<file path="config.mk">
export PLATFORM = ihp-sg13g2
export DESIGN_NAME = inference_ctrl_flat
export DESIGN_NICKNAME = d
export VERILOG_FILES = /design/src/rtl/inference_pkg.sv /design/src/rtl/inference_ctrl_if.sv /design/src/rtl/aer_sync2.sv /design/src/rtl/inference_ctrl.sv /design/src/flat_wrapper.sv
export SDC_FILE = /design/constraint.sdc
export NUM_CORES = 1
export LEC_CHECK = 0
export BUFFER_PORTS_ARGS = -buffer_cell sg13g2_buf_2
export CAP_MARGIN = 0
export CORE_ASPECT_RATIO = 0.8
export CORE_MARGIN = 20
export CORE_UTILIZATION = 40
export CTS_CLUSTER_SIZE = 4
export DETAILED_ROUTE_END_ITERATION = 8
export SKIP_CTS_REPAIR_TIMING = 1
export SYNTH_ARGS = -nofsm -noshare
export SYNTH_HDL_FRONTEND = slang
export SYNTH_HIERARCHICAL = 1
export SYNTH_SLANG_ARGS = --single-unit
</file>
<file path="constraint.sdc">
create_clock -name CLK -period 1.59 [get_ports CLK]
set_input_delay 0.318 -clock CLK [delete_from_list [all_inputs] [get_ports CLK]]
set_output_delay 0.318 -clock CLK [all_outputs]
set_load 0.02 [all_outputs]
</file>
<file path="src/rtl/inference_pkg.sv">
// Shared types and defaults for the per-image inference sequencer.
package inference_pkg;

  typedef enum logic [2:0] {
    IDLE,
    STREAM,
    REQ_HI,
    REQ_LO,
    DRAIN,
    FINISH
  } ctrl_state_t;

  localparam int unsigned DRAIN_CYCLES_DEF = 8;
  localparam int unsigned ACK_TIMEOUT_DEF  = 1023;

endpackage

</file>
<file path="src/rtl/inference_ctrl_if.sv">
// Four-phase AER output link: address + REQ from the sequencer, ACK back from the off-block input.
interface inference_ctrl_if #(
  parameter int unsigned ADDR_W = 9
) ();

  logic [ADDR_W-1:0] AEROUT_ADDR;
  logic              AEROUT_REQ;
  logic              AEROUT_ACK;

  modport master (
    output AEROUT_ADDR,
    output AEROUT_REQ,
    input  AEROUT_ACK
  );

  modport slave (
    input  AEROUT_ADDR,
    input  AEROUT_REQ,
    output AEROUT_ACK
  );

endinterface

</file>
<file path="src/rtl/aer_sync2.sv">
// Two-flop synchroniser for the AER acknowledge, which arrives asynchronously to CLK.
module aer_sync2 (
  input  logic CLK,
  input  logic RST,
  input  logic async_i,
  output logic sync_o
);

  logic [1:0] ff_q;

  always_ff @(posedge CLK or posedge RST) begin
    if (RST) begin
      ff_q <= '0;
    end else begin
      ff_q <= {ff_q[0], async_i};
    end
  end

  assign sync_o = ff_q[1];

endmodule

</file>
<file path="src/rtl/inference_ctrl.sv">
// Per-image sequencer: starts the sorter, turns sorted pixel indices into AER handshakes and
// stops the image on the first output spike (or once fully encoded), reporting the class.
module inference_ctrl
  import inference_pkg::*;
#(
  parameter int unsigned IMAGE_SIZE      = 256,
  parameter int unsigned IMAGE_SIZE_BITS = $clog2(IMAGE_SIZE),
  parameter int unsigned N_CLASSES       = 10,
  parameter int unsigned CLASS_BITS      = $clog2(N_CLASSES),
  parameter int unsigned ACK_TIMEOUT     = ACK_TIMEOUT_DEF,
  parameter int unsigned DRAIN_CYCLES    = DRAIN_CYCLES_DEF
) (
  input  logic                     CLK,
  input  logic                     RST,
  input  logic                     START,
  output logic                     BUSY,
  output logic                     NEW_IMAGE,
  input  logic [IMAGE_SIZE_BITS:0] NEXT_INDEX,
  input  logic                     FOUND_NEXT_INDEX,
  input  logic                     IMAGE_ENCODED,
  output logic                     AERIN_CTRL_BUSY,
  output logic                     INFERENCE_DONE,
  input  logic                     SNN_SPIKE_VALID,
  input  logic [CLASS_BITS-1:0]    SNN_SPIKE_ID,
  output logic [CLASS_BITS-1:0]    RESULT,
  output logic                     RESULT_VALID,
  output logic                     RESULT_NONE,
  output logic                     TIMEOUT_ERR,
  inference_ctrl_if.master         aer
);

  localparam int unsigned CNT_W = $clog2(ACK_TIMEOUT + 1);
  localparam logic [CNT_W-1:0] TO_LAST    = CNT_W'(ACK_TIMEOUT - 1);
  localparam logic [CNT_W-1:0] DRAIN_LAST = CNT_W'(DRAIN_CYCLES - 1);

  ctrl_state_t              state_q, state_d;
  logic [CNT_W-1:0]         cnt_q, cnt_d;
  logic [IMAGE_SIZE_BITS:0] addr_q, addr_d;
  logic [CLASS_BITS-1:0]    result_q, result_d;
  logic                     won_q, won_d;
  logic                     none_q, none_d;
  logic                     tmo_q, tmo_d;
  logic                     busy_q, new_image_q, ctrl_busy_q, req_q, done_q, valid_q;
  logic                     ack_s;
  logic                     spike_new;
  logic                     timed_out;

  aer_sync2 u_ack_sync (
    .CLK     (CLK),
    .RST     (RST),
    .async_i (aer.AEROUT_ACK),
    .sync_o  (ack_s)
  );

  assign spike_new = SNN_SPIKE_VALID && !won_q;
  assign timed_out = (cnt_q == TO_LAST);

  always_comb begin
    state_d  = state_q;
    addr_d   = addr_q;
    result_d = result_q;
    won_d    = won_q;
    none_d   = none_q;
    tmo_d    = tmo_q;

    // A spike during an open handshake is latched now; the handshake still completes.
    if ((state_q == STREAM || state_q == REQ_HI || state_q == REQ_LO) && spike_new) begin
      result_d = SNN_SPIKE_ID;
      won_d    = 1'b1;
    end

    case (state_q)
      IDLE: begin
        if (START) begin
          none_d  = 1'b0;
          tmo_d   = 1'b0;
          won_d   = 1'b0;
          state_d = STREAM;
        end
      end
      STREAM: begin
        if (spike_new) begin
          state_d = DRAIN;
        end else if (IMAGE_ENCODED) begin
          none_d  = 1'b1;
          state_d = FINISH;
        end else if (FOUND_NEXT_INDEX) begin
          addr_d  = NEXT_INDEX;
          state_d = REQ_HI;
        end
      end
      REQ_HI, REQ_LO: begin
        if ((state_q == REQ_HI) && ack_s) begin
          state_d = REQ_LO;
        end else if ((state_q == REQ_LO) && !ack_s) begin
          state_d = won_d ? DRAIN : STREAM;
        end else if (timed_out) begin
          tmo_d   = 1'b1;
          none_d  = !won_d;
          state_d = DRAIN;
        end
      end
      DRAIN: begin
        if (cnt_q == DRAIN_LAST) state_d = FINISH;
      end
      FINISH:  state_d = IDLE;
      default: state_d = IDLE;
    endcase
  end

  // One saturating counter serves both the ACK wait and the drain; it restarts on every state change.
  always_comb begin
    cnt_d = '0;
    if (state_d == state_q) begin
      cnt_d = (cnt_q == '1) ? cnt_q : cnt_q + 1'b1;
    end
  end

  always_ff @(posedge CLK or posedge RST) begin
    if (RST) begin
      state_q     <= IDLE;
      cnt_q       <= '0;
      addr_q      <= '0;
      result_q    <= '0;
      won_q       <= 1'b0;
      none_q      <= 1'b0;
      tmo_q       <= 1'b0;
      busy_q      <= 1'b0;
      new_image_q <= 1'b0;
      ctrl_busy_q <= 1'b0;
      req_q       <= 1'b0;
      done_q      <= 1'b0;
      valid_q     <= 1'b0;
    end else begin
      state_q     <= state_d;
      cnt_q       <= cnt_d;
      addr_q      <= addr_d;
      result_q    <= result_d;
      won_q       <= won_d;
      none_q      <= none_d;
      tmo_q       <= tmo_d;
      busy_q      <= (state_d != IDLE);
      new_image_q <= (state_q == IDLE) && (state_d == STREAM);
      ctrl_busy_q <= (state_d == REQ_HI) || (state_d == REQ_LO);
      req_q       <= (state_d == REQ_HI);
      done_q      <= (state_d == DRAIN);
      valid_q     <= (state_d == FINISH);
    end
  end

  assign BUSY            = busy_q;
  assign NEW_IMAGE       = new_image_q;
  assign AERIN_CTRL_BUSY = ctrl_busy_q;
  assign INFERENCE_DONE  = done_q;
  assign RESULT          = result_q;
  assign RESULT_VALID    = valid_q;
  assign RESULT_NONE     = none_q;
  assign TIMEOUT_ERR     = tmo_q;
  assign aer.AEROUT_ADDR = addr_q;
  assign aer.AEROUT_REQ  = req_q;

endmodule

</file>
<file path="src/flat_wrapper.sv">
// flat-port wrapper written by rule: the top's interface ports become plain ports
module inference_ctrl_flat import inference_pkg::*;
#(
  parameter int unsigned IMAGE_SIZE      = 256,
  parameter int unsigned IMAGE_SIZE_BITS = $clog2(IMAGE_SIZE),
  parameter int unsigned N_CLASSES       = 10,
  parameter int unsigned CLASS_BITS      = $clog2(N_CLASSES),
  parameter int unsigned ACK_TIMEOUT     = ACK_TIMEOUT_DEF,
  parameter int unsigned DRAIN_CYCLES    = DRAIN_CYCLES_DEF
)
  (CLK, RST, START, BUSY, NEW_IMAGE, NEXT_INDEX, FOUND_NEXT_INDEX, IMAGE_ENCODED, AERIN_CTRL_BUSY, INFERENCE_DONE, SNN_SPIKE_VALID, SNN_SPIKE_ID, RESULT, RESULT_VALID, RESULT_NONE, TIMEOUT_ERR, aer_AEROUT_ADDR, aer_AEROUT_REQ, aer_AEROUT_ACK);
  inference_ctrl_if #(.ADDR_W((9))) aer_i ();
  input  logic CLK;
  input  logic RST;
  input  logic START;
  output logic BUSY;
  output logic NEW_IMAGE;
  input  logic [IMAGE_SIZE_BITS:0] NEXT_INDEX;
  input  logic FOUND_NEXT_INDEX;
  input  logic IMAGE_ENCODED;
  output logic AERIN_CTRL_BUSY;
  output logic INFERENCE_DONE;
  input  logic SNN_SPIKE_VALID;
  input  logic [CLASS_BITS-1:0] SNN_SPIKE_ID;
  output logic [CLASS_BITS-1:0] RESULT;
  output logic RESULT_VALID;
  output logic RESULT_NONE;
  output logic TIMEOUT_ERR;
  output wire logic [$bits(aer_i.AEROUT_ADDR)-1:0] aer_AEROUT_ADDR;
  output wire logic [$bits(aer_i.AEROUT_REQ)-1:0] aer_AEROUT_REQ;
  input wire logic [$bits(aer_i.AEROUT_ACK)-1:0] aer_AEROUT_ACK;
  assign aer_AEROUT_ADDR = aer_i.AEROUT_ADDR;
  assign aer_AEROUT_REQ = aer_i.AEROUT_REQ;
  assign aer_i.AEROUT_ACK = aer_AEROUT_ACK;
  inference_ctrl #(.IMAGE_SIZE(IMAGE_SIZE), .IMAGE_SIZE_BITS(IMAGE_SIZE_BITS), .N_CLASSES(N_CLASSES), .CLASS_BITS(CLASS_BITS), .ACK_TIMEOUT(ACK_TIMEOUT), .DRAIN_CYCLES(DRAIN_CYCLES)) u_core (.CLK(CLK), .RST(RST), .START(START), .BUSY(BUSY), .NEW_IMAGE(NEW_IMAGE), .NEXT_INDEX(NEXT_INDEX), .FOUND_NEXT_INDEX(FOUND_NEXT_INDEX), .IMAGE_ENCODED(IMAGE_ENCODED), .AERIN_CTRL_BUSY(AERIN_CTRL_BUSY), .INFERENCE_DONE(INFERENCE_DONE), .SNN_SPIKE_VALID(SNN_SPIKE_VALID), .SNN_SPIKE_ID(SNN_SPIKE_ID), .RESULT(RESULT), .RESULT_VALID(RESULT_VALID), .RESULT_NONE(RESULT_NONE), .TIMEOUT_ERR(TIMEOUT_ERR), .aer(aer_i));
endmodule
</file>
==> results of run 1 <==
## cells in the mapped netlist
library cell	count	share of area
dfrbpq_1	36	0.54
inv_1	12	0.020
a21oi_1	10	0.028
nor2_2	1	0.0034
nand3_1	4	0.011
nor4_2	3	0.020
buf_2	1	0.0028
o21ai_1	6	0.017
buf_4	4	0.018
mux2_1	15	0.084
a21o_1	4	0.016
or2_2	1	0.0034
and2_1	4	0.011
a22oi_1	3	0.010
or2_1	2	0.0056
nand2b_2	1	0.0045
inv_2	1	0.0022
nor2b_1	4	0.011
nor3_2	2	0.010
nor4_1	5	0.017
and3_1	3	0.012
nor2_1	18	0.040
nand2b_1	6	0.017
nand4_1	3	0.010
xnor2_1	1	0.0045
nor3_1	10	0.028
nand2_1	8	0.018
a221oi_1	1	0.0045
or4_1	2	0.0090
buf_8	2	0.015
nand3b_1	1	0.0039
## cell families (layout without fill, tap and decap cells)
group           after synthesis  after routing  share of synthesized area
buf+inv                      20             83                     0.0576
xor+xnor                      1              1                    0.00448
compound gates               24             24                     0.0750
simple gates                 78             78                      0.235
flops                        36             36                      0.544
mux                          15             15                     0.0839
## worst paths after layout
kind | from | cells after the start | endpoint
max | u_core/cnt_q[7]$_DFFE_PP0P_ | 6 | u_core/cnt_q[6]$_DFFE_PP0P_
min | aer_AEROUT_ACK | 1 | u_core/u_ack_sync/ff_q[0]$_DFF_PP0_
max reg2reg | u_core/cnt_q[7]$_DFFE_PP0P_ | 6 | u_core/cnt_q[6]$_DFFE_PP0P_
min reg2reg | u_core/u_ack_sync/ff_q[0]$_DFF_PP0_ | 0 | u_core/u_ack_sync/ff_q[1]$_DFF_PP0_
max in group asynchronous | RST | 3 | u_core/RESULT_VALID$_DFF_PP0_
min in group asynchronous | RST | 2 | u_core/u_ack_sync/ff_q[0]$_DFF_PP0_
## report_power, final
group / switching, uW / internal [uW] / total (uW)
clock network: 203 / 215 / 418
registers: 121 / 1630 / 1750
logic: 504 / 428 / 932
total: 827 / 2270 / 3100
## worst register-to-register path, delay by kind of cell (launching register included)
family | cells | stage delay, ns
buffers and inverters | 1 | 0.20
and+or+nand+nor | 5 | 0.86
DFF | 1 | 0.23
## per-stage QoR
step                utilization  worst slack [ns]
floorplan                     -             0.475
global placement          0.479             0.229
detailed placement        0.479             0.197
CTS                       0.499             0.180
global route              0.499            0.0651
finish                    0.499             0.178
## area by class of cell
| class | count | area, um^2 | area share |
|---|---|---|---|
| Sequential cell | 36 | 1760 | 0.466 |
| Multi-Input combinational cell | 118 | 1290 | 0.341 |
| Timing Repair Buffer | 57 | 506 | 0.134 |
| Clock buffer | 9 | 131 | 0.0345 |
| Inverter | 13 | 72.6 | 0.0192 |
| Clock inverter | 4 | 21.8 | 0.00575 |
## metal layers
metal	GRT usage	up-vias
Metal2	0.127	626
Metal5	0	-
Metal4	0	0
Metal3	0.0808	10
Metal1	-	759
## flip-flops by register name, summed over array words and instances, names as in the netlist
register	flops
u_core/aer.AEROUT_REQ	1
u_core/state_q	3
u_core/aer.AEROUT_ADDR	9
u_core/TIMEOUT_ERR	1
u_core/cnt_q	10
u_core/RESULT_NONE	1
u_core/RESULT	4
u_core/NEW_IMAGE	1
u_core/u_ack_sync/ff_q	2
u_core/INFERENCE_DONE	1
u_core/won_q	1
u_core/RESULT_VALID	1
u_core/BUSY	1
==> impl_metrics.yaml, run 1 <==
drt:
  viasPerCell: 5.89
  vias: 1395
  route.top_layer_used: "Metal4"
  wl_metal2_um: 3320
  wl_per_cell_um: 24.9
  firstDrtPassIters: 4
  drcViolationCount: 0
  metal4_length_um: 22
  wl_metal3_um: 2570
  antenna_left: 0
  totalWireLength_um: 5910
  dr.first_iter.drc_count: 70
clocking:
  cts_root_buf: "buf_4"
  clockBufferDepth: 2
  cts_tree: "done"
  htreeDepth: 3
  cts_buffers: 9
  clk_latency_ns: 0.22
  cts.sinks: 36
  clk_pin_slew_worst_paths_ns: 0.04
floorplanning:
  num_rows: 20
  start_util: 0.428
  dieArea_um2: 17000
  coreArea_um2: 7580
  die-width_um: 141
  ios: 41
  fp.dieH_um: 121
  num_tap_cells: 0
setup_path:
  critPathTopFamily: "simple AND/OR/NAND/NOR gates"
  max_stage_delay_ns: 0.30
  cp.arrival_ns: 1.51
  critPathRequiredTime_ns: 1.68
  path_class: "reg2reg"
  crit_fanout: 8
  cp_slowest_cell: "nand4_1"
  crit_path_cell_trace: "nand4_1, or4_1, nand2_1, and3_1, buf_1, nor3_1"
  crit_buf_inv: 1
  crit_path_start_kind: "register"
  endpoint_kind: "register"
  ff2ff_setup_slack_ns: 0.18
place:
  placed_cell_area_um2: 3630
  gp_congestion: 0.509
  portBuffers: 40
  hpwl_um: 4780
  dpl.cell_count: 224
synth:
  synth_cells: 174
  synth_warnings: 5
  syn-num-nets: 194
  ys_ff_latch: 36
  syn_area_um2: 3240
  syn_avg_cell_area_um2: 18.6
  ys_types: 31
  yosysSeqAreaShare: 0.544
sta:
  worst_hold_slack_ns: 0.183
  slew_viol_final: 0
  hold_viol_final: 0
  max_freq_mhz: 708
  setup_violations: 0
  fin_worst_skew_ns: 0.00328
  finalCritPeriodShare: 0.888
  rsz0062_at_grt: "false"
  slew_headroom: 0.877
  drv_fanout: 0
  period_minus_slack_ns: 1.41
  tightest_slew_ns: 0.309
  setup-tns-final_ns: 0
finish:
  final_common_cell: "buf_2"
  stdcell_count: 237
  n_fill_cell: 441
  fin_area_um2: 3790
  final_nets: 255
  syn_to_final_growth_pct: 16.8
  n_antenna_cell: 0
  most-common-layout-cells: "buf_2 (42), dfrbpq_1 (36), nor2_1 (18)"
  layout-drive-gt1-share: 0.257
grt:
  first_global_vias: 1523
  grt_pass1_wl_um: 9400
  grt_use_total: 0.0503
  gr-total-overflow: 0
  grt_max_degree: 9
  antenna_found_initial: 0
power:
  peakVddDrop_v: 0.00795
  p_total_uw: 3100
  p_leak_uw: 0.256
  cellPowerDensity_nw_per_um2: 819
run:
  cap_violations: 0
min_path:
  hp-class: "in2reg"
status:
  status: "completed"
No activity file was read; power rests on OpenSTA's default activity.
==> inputs of run 2 (changes only) <==
--- a/config.mk
+++ b/config.mk
@@ -10,6 +10,7 @@
 export CORE_ASPECT_RATIO = 0.8
 export CORE_MARGIN = 20
 export CORE_UTILIZATION = 40
+export CTS_BUF_LIST = sg13g2_buf_16
 export CTS_CLUSTER_SIZE = 4
 export DETAILED_ROUTE_END_ITERATION = 8
 export SKIP_CTS_REPAIR_TIMING = 1
==> constraint.sdc (replaced) <==
create_clock -name CLK -period 1.59 [get_ports CLK]
set_input_delay 0.0795 -clock CLK [delete_from_list [all_inputs] [get_ports CLK]]
set_output_delay 0.0795 -clock CLK [all_outputs]
set_load 0.02 [all_outputs]
==> run 2 against run 1 <==
Effect of this change:
- core utilization increased by 3.5 points
- combinational power decreased by 2.9%
- sequential power about the same
- critical path type unchanged
- largest cell class unchanged
==> impl_metrics.yaml, run 2 (same netlist as run 1, synthesis figures left out) <==
drt:
  viasPerCell: 5.75
  dr.first_iter.drc_count: 45
  drcViolationCount: 0
  antenna_left: 0
  totalWireLength_um: 5670
  vias: 1357
  wl_per_cell_um: 24.0
  firstDrtPassIters: 4
clocking:
  cts.sinks: 36
  cts_tree: "done"
  clk_latency_ns: 0.16
  clk_pin_slew_worst_paths_ns: 0.02
  htreeDepth: 3
  clockBufferDepth: 2
  cts_root_buf: "buf_16"
  cts_buffers: 9
grt:
  antenna_found_initial: 0
  gr-total-overflow: 0
  grt_use_total: 0.0478
  grt_max_degree: 9
  first_global_vias: 1468
  grt_pass1_wl_um: 8780
floorplanning:
  fp.dieH_um: 121
  num_tap_cells: 0
  coreArea_um2: 7580
  ios: 41
  num_rows: 20
  start_util: 0.428
  dieArea_um2: 17000
  die-width_um: 141
finish:
  regMostFlops: "u_core/cnt_q"
  final_nets: 254
  stdcell_count: 236
  final_common_cell: "buf_2"
  largest_reg_flops: 10
  n_antenna_cell: 0
  syn_to_final_growth_pct: 25.1
  n_fill_cell: 420
  fin_area_um2: 4060
  layout-drive-gt1-share: 0.254
  most-common-layout-cells: "buf_2 (41), dfrbpq_1 (36), nor2_1 (18)"
sta:
  setup-tns-final_ns: 0
  hold_viol_final: 0
  slew_headroom: 0.910
  tightest_slew_ns: 0.225
  drv_fanout: 0
  rsz0062_at_grt: "false"
  setup_violations: 0
  finalCritPeriodShare: 0.859
  slew_viol_final: 0
  period_minus_slack_ns: 1.37
  max_freq_mhz: 732
  fin_worst_skew_ns: 0.00271
setup_path:
  endpoint_kind: "register"
  critPathRequiredTime_ns: 1.62
  crit_path_start_kind: "register"
  r2r_cells: 7
  path_class: "reg2reg"
  crit_fanout: 7
  cp.arrival_ns: 1.40
run:
  cap_violations: 0
place:
  gp_congestion: 0.509
  placed_cell_area_um2: 3610
  dpl.cell_count: 222
  portBuffers: 40
  hpwl_um: 4540
power:
  p_leak_uw: 0.247
  peakVddDrop_v: 0.00377
  cellPowerDensity_nw_per_um2: 933
min_path:
  hold-path-cell-count: 2
  hp-class: "in2reg"
status:
  status: "completed"
## run 2: changes by cell type in the layout (fill, tap and decap cells not counted)
cell,previous run,this run
buf_4,9,1
buf_8,1,0
buf_2,42,41
buf_1,14,13
dlygate4sd3_1,0,1
buf_16,0,9
## run 2: metal layers
metal | up-vias | wire length (um) | GRT usage | part of all wire
Metal1 | 756 | - | - | -
Metal2 | 589 | 3020 | 0.113 | 0.53
Metal3 | 12 | 2580 | 0.0825 | 0.46
Metal4 | 0 | 65 | 0 | 0.011
Metal5 | - | 0 | 0 | 0
## run 2: critical path: stages, from the launching register on
cell	delay, ns
dfrbpq_1	0.23
nand4_1	0.18
buf_1	0.14
nor3_2	0.13
nor3_1	0.07
o21ai_1	0.20
buf_1	0.21
nor3_1	0.08
## run 2: path summary, 6_finish.rpt
path / startpoint / end / slack [ns]
setup / recovery: u_core/cnt_q[7]$_DFFE_PP0P_ / u_core/cnt_q[5]$_DFFE_PP0P_ / 0.22
hold / removal: NEXT_INDEX[5] / u_core/aer.AEROUT_ADDR[5]$_DFFE_PP0P_ / 0.11
setup reg to reg: u_core/cnt_q[7]$_DFFE_PP0P_ / u_core/cnt_q[5]$_DFFE_PP0P_ / 0.22
hold reg to reg: u_core/u_ack_sync/ff_q[0]$_DFF_PP0_ / u_core/u_ack_sync/ff_q[1]$_DFF_PP0_ / 0.19
max in group asynchronous: RST / u_core/RESULT_VALID$_DFF_PP0_ / 0.96
min in group asynchronous: RST / u_core/u_ack_sync/ff_q[0]$_DFF_PP0_ / 0.13
## run 2: power breakdown
group	total (uW)	switching, uW	internal [uW]
clock network	1130	302	828
registers	1750	110	1640
logic	905	508	397
total	3780	920	2860
## run 2: cell type report
class,instances,area (um^2),share of cell area
Timing Repair Buffer,56,497,0.123
Multi-Input combinational cell,118,1290,0.319
Sequential cell,36,1760,0.435
Inverter,13,72.6,0.0179
Clock inverter,4,21.8,0.00537
Clock buffer,9,408,0.101
## run 2: stage by stage
step	hold WS, ns	setup WS (ns)	util	total power, uW
5_1_grt	0.0968	0.0556	0.535	3940
3_3_place_gp	0.171	0.240	0.476	2660
3_5_place_dp	0.171	0.222	0.476	2670
4_1_cts	-0.000483	0.210	0.533	3810
6_report	0.110	0.224	0.535	3780
2_1_floorplan	0.112	0.511	-	2390
==> inputs of run 3 (changes only) <==
--- a/config.mk
+++ b/config.mk
@@ -7,12 +7,16 @@
 export LEC_CHECK = 0
 export BUFFER_PORTS_ARGS = -buffer_cell sg13g2_buf_2
 export CAP_MARGIN = 0
+export CELL_PAD_IN_SITES_DETAIL_PLACEMENT = 2
+export CELL_PAD_IN_SITES_GLOBAL_PLACEMENT = 2
 export CORE_ASPECT_RATIO = 0.8
 export CORE_MARGIN = 20
-export CORE_UTILIZATION = 40
+export CORE_UTILIZATION = 39
 export CTS_BUF_LIST = sg13g2_buf_16
 export CTS_CLUSTER_SIZE = 4
 export DETAILED_ROUTE_END_ITERATION = 8
+export PLACE_DENSITY_LB_ADDON = 0.1
+export SETUP_SLACK_MARGIN = 0.05
 export SKIP_CTS_REPAIR_TIMING = 1
 export SYNTH_ARGS = -nofsm -noshare
 export SYNTH_HDL_FRONTEND = slang
==> run 3 against run 2 <==
Effect of this change:
- combinational power is 6.2% higher
- wire length is 34% higher
- non-clock buffer count is 1 lower
- clock power hardly changed
- critical path depth stayed put
- clock skew is 0.00076 ns lower
- via count is 6.3% higher
- register-to-register slack worse by 0.02 ns
- clock-buffer cell count stayed put
- critical endpoint is now u_core/cnt_q[3]$_DFFE_PP0P_
==> impl_metrics.yaml, run 3 (same netlist as run 1, synthesis figures left out) <==
finish:
  multi_input_area_um2: 1290
  regArea_um2: 1760
  final_common_cell: "buf_2"
  n_fill_cell: 468
  layout-drive-gt1-share: 0.251
  n_antenna_cell: 0
  regMostFlops: "u_core/cnt_q"
  final_nets: 253
  largest_reg_flops: 10
  syn_to_final_growth_pct: 24.6
  most-common-layout-cells: "buf_2 (41), dfrbpq_1 (36), nor2_1 (18)"
floorplanning:
  fp.dieH_um: 122
  num_rows: 20
  num_tap_cells: 0
  die-width_um: 142
  ios: 41
  start_util: 0.421
  coreArea_um2: 7690
  dieArea_um2: 17300
setup_path:
  crit_path_cell_trace: "buf_1, nand2b_1, a21oi_1, nand2_1, and3_1, buf_1, nor4_2"
  r2r_cells: 7
  critPathRequiredTime_ns: 1.61
  cp.arrival_ns: 1.40
  ff2ff_setup_slack_ns: 0.21
  timing.rr.end: "u_core/cnt_q[3]$_DFFE_PP0P_"
  path_class: "reg2reg"
  worstReg2RegStart: "u_core/state_q[1]$_DFF_PP0_"
  max_stage_delay_ns: 0.25
  cp_slowest_cell: "dfrbpq_1"
  crit_fanout: 8
  endpoint_kind: "register"
  crit_path_start_kind: "register"
  crit_top_cell: "buf_1"
drt:
  drcViolationCount: 0
  totalWireLength_um: 7580
  firstDrtPassIters: 4
  vias: 1442
  antenna_left: 0
  dr.first_iter.drc_count: 73
  viasPerCell: 6.14
  wl_per_cell_um: 32.3
sta:
  setup-tns-final_ns: 0
  worst_hold_slack_ns: 0.112
  fin_worst_skew_ns: 0.00194
  drv_fanout: 0
  finalCritPeriodShare: 0.869
  hold_viol_final: 0
  rsz0062_at_grt: "false"
  setup_violations: 0
  period_minus_slack_ns: 1.38
  slew_viol_final: 0
  slew_headroom: 0.903
  tightest_slew_ns: 0.243
  max_freq_mhz: 724
power:
  cellPowerDensity_nw_per_um2: 958
  p_total_uw: 3870
  peakVddDrop_v: 0.00751
  p_leak_uw: 0.251
place:
  gp_congestion: 0.537
  portBuffers: 40
  hpwl_um: 5920
clocking:
  clk_pin_slew_worst_paths_ns: 0.02
  clockBufferDepth: 2
  cts_buffers: 9
  cts_root_buf: "buf_16"
  htreeDepth: 3
  cts.sinks: 36
  cts_tree: "done"
  clk_latency_ns: 0.16
min_path:
  worstHoldStart: "SNN_SPIKE_ID[3]"
  hp-class: "in2reg"
  min_to: "u_core/RESULT[3]$_DFFE_PP0P_"
  hold-path-cell-count: 2
grt:
  first_global_vias: 1631
  grt_pass1_wl_um: 11700
  grt_use_total: 0.0644
  grt_max_degree: 9
  gr-total-overflow: 0
  antenna_found_initial: 0
run:
  cap_violations: 0
status:
  status: "completed"
==> run 3: cell types whose count changed in the layout (fill, tap and decap cells not counted), sizes merged <==
cell | previous run | this run
buf | 64 | 63
==> run 3: worst max-delay path by stage <==
stage | startpoint | endpoint | slack, ns
6_report | u_core/state_q[1]$_DFF_PP0_ | u_core/cnt_q[3]$_DFFE_PP0P_ | 0.21
5_1_grt | u_core/state_q[1]$_DFF_PP0_ | u_core/cnt_q[0]$_DFFE_PP0P_ | 0.06
4_1_cts | u_core/cnt_q[7]$_DFFE_PP0P_ | u_core/cnt_q[6]$_DFFE_PP0P_ | 0.18
3_5_place_dp | u_core/cnt_q[7]$_DFFE_PP0P_ | u_core/cnt_q[0]$_DFFE_PP0P_ | 0.20
3_3_place_gp | u_core/state_q[1]$_DFF_PP0_ | u_core/cnt_q[1]$_DFFE_PP0P_ | 0.30
2_1_floorplan | u_core/state_q[1]$_DFF_PP0_ | u_core/cnt_q[8]$_DFFE_PP0P_ | 0.51
==> run 3: power by group <==
group | internal (uW) | switching [uW]
logic | 405 | 557
registers | 1640 | 129
clock network | 828 | 314
total | 2870 | 1000
==> run 3: layout make-up <==
cell class                 count  area share
clock inverter                 4     0.00539
sequential                    36       0.436
inverter                      13      0.0180
multi-input combinational    118       0.320
timing repair buffer          55       0.119
clock buffer                   9       0.101
==> run 3: routing by layer <==
metal	wire length, um	part of all wire	GRT usage
Metal5	0	0	0
Metal4	90	0.012	0
Metal3	3130	0.41	0.0927
Metal2	4360	0.58	0.176
==> run 3: worst max-delay path: cells and delay by family (launching register included) <==
family,cells,cell delay (ns)
buf+inv,2,0.30
simple gates,4,0.57
compound gates,1,0.14
flops,1,0.25
==> run 3: stage by stage <==
stage / std cells / instance area, um^2 / setup WS (ns) / util
after floorplan: 174 / 3240 / 0.511 / -
after global placement: 221 / 3590 / 0.300 / 0.467
after detailed placement: 221 / 3590 / 0.197 / 0.467
after CTS: 234 / 4020 / 0.182 / 0.523
after global routing: 235 / 4040 / 0.0574 / 0.525
final: 235 / 4040 / 0.209 / 0.525
